### config.mk
export PLATFORM = ihp-sg13g2
export DESIGN_NAME = modu_cmd_arbiter
export DESIGN_NICKNAME = d
export VERILOG_FILES = /design/src/rtl/modu_ctrl_pkg.sv /design/src/rtl/modu_cmd_arbiter_fifo.sv /design/src/rtl/modu_cmd_arbiter.sv
export SDC_FILE = /design/constraint.sdc
export NUM_CORES = 1
export LEC_CHECK = 0
export ABC_AREA = 0
export BUFFER_PORTS_ARGS = -buffer_cell sg13g2_buf_1
export CAP_MARGIN = 25
export CORE_UTILIZATION = 45
export DETAILED_ROUTE_END_ITERATION = 8
export PLACE_DENSITY_LB_ADDON = 0.25
export RECOVER_POWER = 25
export SKIP_CTS_REPAIR_TIMING = 1
export SYNTH_ARGS = -nofsm -noshare
export SYNTH_HDL_FRONTEND = slang
export SYNTH_SLANG_ARGS = --single-unit
### constraint.sdc
create_clock -name clock_in -period 1.3 [get_ports clock_in]
set_input_delay 0.13 -clock clock_in [delete_from_list [all_inputs] [get_ports clock_in]]
set_output_delay 0.13 -clock clock_in [all_outputs]
set_load 0.02 [all_outputs]
### src/rtl/modu_ctrl_pkg.sv
// Shared definitions for the module-output command arbiter: network command
// opcodes, the packed command layout and the arbiter FSM state encoding.
package modu_ctrl_pkg;

    localparam int CMD_W = 12;
    localparam int OP_W  = 3;
    localparam int PKT_W = 4;
    localparam int IDX_W = 5;

    localparam logic [OP_W-1:0] OP_SET = 3'b001;
    localparam logic [OP_W-1:0] OP_CLR = 3'b010;
    localparam logic [OP_W-1:0] OP_TGL = 3'b011;

    // Field order matches the wire format: [11:9] opcode, [8:5] packet id, [4:0] bit index.
    typedef struct packed {
        logic [OP_W-1:0]  op;
        logic [PKT_W-1:0] pkt;
        logic [IDX_W-1:0] idx;
    } net_cmd_t;

    typedef enum logic [1:0] {
        ST_IDLE = 2'd0,
        ST_REQ  = 2'd1,
        ST_ACK  = 2'd2
    } arb_state_t;

    // A command is applied only for a known opcode aimed at an existing output bit.
    function automatic logic cmd_is_valid(input net_cmd_t cmd, input int num_out);
        logic op_ok;
        op_ok = (cmd.op == OP_SET) || (cmd.op == OP_CLR) || (cmd.op == OP_TGL);
        return op_ok && (int'(cmd.idx) < num_out);
    endfunction

endpackage

### src/rtl/modu_cmd_arbiter_fifo.sv
// Small synchronous FIFO holding network commands until the arbiter takes them.
// A freshly written entry becomes readable one cycle after its write edge, so the
// read side sees a registered empty indication.
module cmd_fifo #(
    parameter int  WIDTH = 12,
    parameter int  DEPTH = 4,
    localparam int PTR_W = $clog2(DEPTH),
    localparam int LVL_W = PTR_W + 1
) (
    input  logic             clock_in,
    input  logic             reset,
    input  logic             push,
    input  logic [WIDTH-1:0] push_data,
    input  logic             pop,
    output logic [WIDTH-1:0] head_data,
    output logic             full,
    output logic             rd_avail,
    output logic [LVL_W-1:0] level
);

    logic [WIDTH-1:0] mem [DEPTH];
    logic [PTR_W-1:0] wr_ptr;
    logic [PTR_W-1:0] rd_ptr;
    logic             empty_q;
    logic             do_push;
    logic             do_pop;

    assign full      = (level == LVL_W'(DEPTH));
    assign do_push   = push && !full;
    assign do_pop    = pop && (level != '0);
    assign head_data = mem[rd_ptr];
    assign rd_avail  = (level != '0) && !empty_q;

    // Pointer, occupancy and delayed-empty bookkeeping.
    always_ff @(posedge clock_in) begin
        // NOTE: state registers use non-blocking assignments so every flop samples
        // pre-edge values regardless of statement order.
        if (reset) begin
            wr_ptr  <= '0;
            rd_ptr  <= '0;
            level   <= '0;
            empty_q <= 1'b1;
        end else begin
            if (do_push) wr_ptr <= wr_ptr + PTR_W'(1);
            if (do_pop)  rd_ptr <= rd_ptr + PTR_W'(1);
            level   <= level + LVL_W'(do_push) - LVL_W'(do_pop);
            empty_q <= (level == '0);
        end
    end

    // Entry storage.
    always_ff @(posedge clock_in) begin
        // NOTE: storage is deliberately left out of reset; validity is carried by the
        // pointers and level, and an unreset array maps onto plain RAM.
        if (do_push) mem[wr_ptr] <= push_data;
    end

endmodule

### src/rtl/modu_cmd_arbiter.sv
// Owner of the module output register. Arbitrates its single write port between
// CPU module-write instructions and buffered network commands, acknowledging each
// network command with a valid/ready handshake. A bounded CPU winning streak keeps
// a waiting network command from starving.
module modu_cmd_arbiter #(
    parameter int NUM_OUT        = 8,
    parameter int FIFO_DEPTH     = 4,
    parameter int CPU_STREAK_MAX = 3
) (
    input  logic                          clock_in,
    input  logic                          reset,
    input  logic                          cpu_wr,
    input  logic [4:0]                    cpu_idx,
    input  logic                          cpu_val,
    output logic                          cpu_stall,
    input  logic                          net_valid,
    output logic                          net_ready,
    input  logic [11:0]                   net_cmd,
    output logic                          ack_valid,
    input  logic                          ack_ready,
    output logic [3:0]                    ack_pkt,
    output logic                          ack_ok,
    output logic [NUM_OUT-1:0]            modu,
    output logic [$clog2(FIFO_DEPTH):0]   fifo_level,
    output logic [7:0]                    drop_count
);

    import modu_ctrl_pkg::*;

    localparam int STREAK_W = $clog2(CPU_STREAK_MAX + 1);

    arb_state_t           state;
    arb_state_t           state_next;
    net_cmd_t             cmd_q;
    logic [CMD_W-1:0]     fifo_head;
    logic                 fifo_full;
    logic                 fifo_rd_avail;
    logic                 fifo_pop;
    logic                 cmd_ok;
    logic                 cpu_win;
    logic                 cpu_grant;
    logic                 net_apply;
    logic                 cmd_done;
    logic [STREAK_W-1:0]  streak;
    logic [NUM_OUT-1:0]   modu_next;

    cmd_fifo #(
        .WIDTH (CMD_W),
        .DEPTH (FIFO_DEPTH)
    ) u_cmd_fifo (
        .clock_in  (clock_in),
        .reset     (reset),
        .push      (net_valid),
        .push_data (net_cmd),
        .pop       (fifo_pop),
        .head_data (fifo_head),
        .full      (fifo_full),
        .rd_avail  (fifo_rd_avail),
        .level     (fifo_level)
    );

    assign net_ready = !fifo_full;
    assign ack_valid = (state == ST_ACK);
    assign cmd_ok    = cmd_is_valid(cmd_q, NUM_OUT);
    assign cpu_grant = cpu_wr && !cpu_stall;

    // Next-state and write-port arbitration.
    always_comb begin
        // NOTE: every output of this block gets a default first, so no path can
        // leave one unassigned and infer a latch.
        state_next = state;
        fifo_pop   = 1'b0;
        cpu_win    = 1'b0;
        net_apply  = 1'b0;
        cmd_done   = 1'b0;
        cpu_stall  = 1'b0;
        unique case (state)
            ST_IDLE: begin
                if (fifo_rd_avail) begin
                    fifo_pop   = 1'b1;
                    state_next = ST_REQ;
                end
            end
            ST_REQ: begin
                if (!cmd_ok) begin
                    cmd_done   = 1'b1;
                    state_next = ST_ACK;
                end else if (cpu_wr && (int'(streak) < CPU_STREAK_MAX)) begin
                    cpu_win = 1'b1;
                end else begin
                    net_apply  = 1'b1;
                    cpu_stall  = cpu_wr;
                    cmd_done   = 1'b1;
                    state_next = ST_ACK;
                end
            end
            ST_ACK: begin
                if (ack_ready) state_next = ST_IDLE;
            end
            default: state_next = ST_IDLE;
        endcase
    end

    // Output register update from whichever requester owns the write port this cycle.
    always_comb begin
        modu_next = modu;
        for (int i = 0; i < NUM_OUT; i++) begin
            if (net_apply && (int'(cmd_q.idx) == i)) begin
                case (cmd_q.op)
                    OP_SET:  modu_next[i] = 1'b1;
                    OP_CLR:  modu_next[i] = 1'b0;
                    OP_TGL:  modu_next[i] = ~modu[i];
                    default: modu_next[i] = modu[i];
                endcase
            end
            if (cpu_grant && (int'(cpu_idx) == i)) modu_next[i] = cpu_val;
        end
    end

    // FSM state register.
    always_ff @(posedge clock_in) begin
        if (reset) state <= ST_IDLE;
        else       state <= state_next;
    end

    // Command register, streak, output register, acknowledge fields and drop counter.
    always_ff @(posedge clock_in) begin
        if (reset) begin
            cmd_q      <= '0;
            streak     <= '0;
            modu       <= '0;
            ack_pkt    <= '0;
            ack_ok     <= 1'b0;
            drop_count <= '0;
        end else begin
            if (fifo_pop) cmd_q <= net_cmd_t'(fifo_head);
            streak <= cpu_win ? streak + STREAK_W'(1) : '0;
            modu   <= modu_next;
            if (cmd_done) begin
                ack_pkt <= cmd_q.pkt;
                ack_ok  <= cmd_ok;
                if (!cmd_ok && (drop_count != 8'hFF)) drop_count <= drop_count + 8'd1;
            end
        end
    end

endmodule

==> flow_metrics.env <==
export IMPL_netlist_instances=411
export IMPL_synth_top_cells_by_count="93 x dfrbpq_1, 55 x mux2_1, 44 x nand2_1"
export IMPL_nWellTaps=0
export IMPL_worstPathRequired_ns=1.17
export IMPL_routabilityCongestion=0.460
export IMPL_drv_cap=0
export IMPL_clk_pin_slew_ns=0.03
export IMPL_grt_pass1_wl_um=21100
export IMPL_numCtsBuffers=17
export IMPL_layout_nets=608
export IMPL_clk_latency_ns=0.34
export IMPL_synth_top_area_cell="dfrbpq_1"
export IMPL_worst_pin_slew_ns=0.375
export IMPL_vias=3283
export IMPL_hp_class="in2reg"
export IMPL_wl_per_cell_um=22.6
export IMPL_intPower_uw=5770
export IMPL_wl_metal3_um=5830
export IMPL_ys_types=35
export IMPL_setup_tns_ns=0
export IMPL_drv_fanout=1
export IMPL_rsz0062_at_grt="true"
export IMPL_ys_seq_area_share_pct=53.8
export IMPL_setup_viol=0
export IMPL_drt_pass1_iterations=4
export IMPL_synth_area_leaders="dfrbpq_1 54%, mux2_1 12%, mux4_1 5.4%"
export IMPL_cts_tree="done"
export IMPL_final_setup_skew_ns=0.00458
export IMPL_area_delta_synth_final_pct=17.5
export IMPL_globalRouteOverflowTotal=0
export IMPL_coreArea_mm2=0.0181
export IMPL_worstPathMaxFanout=4
export IMPL_min_period_over_period_pct=98.5
export IMPL_syn_cell_area_mm2=0.00848
export IMPL_fin_crit_ns=1.28
export IMPL_synth_ff_type="dfrbpq_1"
export IMPL_hold_violations=0
export IMPL_wirelength_um=13300
export IMPL_metal4_length_um=259
export IMPL_synth_most_common_cell="dfrbpq_1"
export IMPL_drc_errors=0
export IMPL_start_kind="flop"
export IMPL_dp_hpwl_um=10300
export IMPL_status="finished with violations"
export IMPL_slew_headroom_pct=85.0
export IMPL_dieArea_mm2=0.0297
export IMPL_crit_arrival_ns=1.15
export IMPL_seqPwrFrac_pct=66.5
export IMPL_viasPerCell=5.60
export IMPL_fin_area_mm2=0.00996
export IMPL_timing_final_max_slew_violations=0
export IMPL_leakage_uw=0.552
export IMPL_antenna_found_initial=0
export IMPL_io_buffers=49
export IMPL_clkPwrFrac_pct=23.4
export IMPL_cp_end_kind="output port"
export IMPL_cts_sinks=93
export IMPL_drive_gt1_share_pct=8.53
export IMPL_placed_area_mm2=0.00943
export IMPL_drt_metal2_wl_um=7170
export IMPL_hold_ws_ns=0.0230
export IMPL_yosysTopAreaCellShare_pct=53.8
export IMPL_ir_worst_vdd_mv=7.53
export IMPL_die_h_um=172
export IMPL_cts_root_buf="buf_4"
export IMPL_failed_checks="fanout limit"
export IMPL_clk_path_buf_depth=2
export IMPL_path_class="reg2out"
export IMPL_powerDensity_mw_per_mm2=694
export IMPL_grt_max_degree=17
export IMPL_timing_fmax_ghz=0.781
export IMPL_num_rows=35
export IMPL_grt_usage_pct=6.26
export IMPL_ys_ff_latch=93
export IMPL_ant_nets=0
export IMPL_cts_max_level=4
export IMPL_grt_pass1_vias=3448
export IMPL_p_switching_uw=1150
export IMPL_layout_setup_ws_ns=0.0190
export IMPL_initial_utilization_pct=46.8
export IMPL_synth_avg_cell_area_um2=20.6
export IMPL_die_w_um=172
export IMPL_num_antenna_cells=0
export IMPL_swShare_pct=16.6
export IMPL_dp_slack_ns=0.0913
export IMPL_final_util_pct=55.0
export IMPL_drt_initial_drc_count=120
export IMPL_p_comb_share_pct=10.1
export IMPL_ys_warn_count=1
export IMPL_ios=50
==> flip-flops by register name, indices dropped and copies added, names as in the netlist <==
| signal | count |
|---|---|
| u_cmd_fifo.mem | 48 |
| cmd_q | 12 |
| drop_count | 8 |
| modu | 8 |
| ack_pkt | 4 |
| u_cmd_fifo.level | 3 |
| state | 2 |
| streak | 2 |
| u_cmd_fifo.rd_ptr | 2 |
| u_cmd_fifo.wr_ptr | 2 |
| ack_ok | 1 |
| u_cmd_fifo.empty_q | 1 |
==> cell usage in the layout (no fill, tap or decap), types with 4 or more instances in the layout <==
cell       n
tiehi     93
dfrbpq_1  89
buf_1     78
mux2_1    55
nand2_1   44
a21oi_1   36
o21ai_1   21
inv_1     20
buf_8     20
mux4_1    12
nor2_1    11
nand4_1   10
nor4_1    10
nand2b_1   9
nor3_1     8
xnor2_1    7
nand3_1    6
buf_2      6
nor2b_1    5
nor4_2     5
or4_1      5
nor2_2     4
dfrbpq_2   4
==> critical path, stage by stage (launching register included) <==
cell	delay, ns
dfrbpq_2	0.19
nor2_2	0.04
nor4_2	0.19
buf_4	0.16
nand2_2	0.07
nor2_2	0.08
buf_8	0.09
==> cell type report <==
cell class	count	area, um2
Clock buffer	17	392
Timing Repair Buffer	91	760
Clock inverter	3	16.3
Inverter	18	99.8
Multi-Input combinational cell	271	3450
Sequential cell	93	4560
Fill cell	1000	8140
Tie cell	93	675
==> stage by stage <==
stage / total power, uW / cells
finish: 6920 / 586
global route: 7190 / 586
CTS: 6970 / 573
detailed placement: 5330 / 553
global placement: 5290 / 553
floorplan: 5150 / 503
==> path summary, 6_finish.rpt <==
check / cells past startpoint / slack (ns) / from / to
max reg2reg: 6 / 0.11 / u_cmd_fifo.level[0]$_SDFF_PP0_ / u_cmd_fifo.mem[0][10]$_DFFE_PP_
min: 2 / 0.02 / net_cmd[8] / u_cmd_fifo.mem[0][8]$_DFFE_PP_
max: 6 / 0.02 / cmd_q[10]$_SDFFE_PP0P_ / cpu_stall
min reg2reg: 2 / 0.29 / cmd_q[8]$_SDFFE_PP0P_ / ack_pkt[3]$_SDFFE_PP0P_
==> metal layers <==
layer	GRT usage [%]	share of wire, %	vias up
Metal2	15.6	54	1434
Metal4	0	2.0	0
Metal5	0	0	-
Metal3	10.0	44	52
Metal1	-	-	1797
==> logic make-up after synthesis <==
kind of cell / after synthesis / share of synthesized area, %
DFF: 93 / 53.8
and+or+nand+nor: 133 / 15.2
muxes: 67 / 17.2
buffers and inverters: 46 / 5.37
xor gates and xnor gates: 8 / 1.37
other: 1 / 0.0856
AOI/OAI and AO/OA: 63 / 7.06
==> power groups by stage <==
stage | Combinational (uW) | Clock [uW] | Sequential, uW
6_report | 700 | 1620 | 4600
5_1_grt | 775 | 1780 | 4640
4_1_cts | 689 | 1670 | 4600
3_5_place_dp | 682 | 0 | 4640
3_3_place_gp | 665 | 0 | 4630
2_1_floorplan | 570 | 0 | 4580
Power figures use the tool's default switching activity.
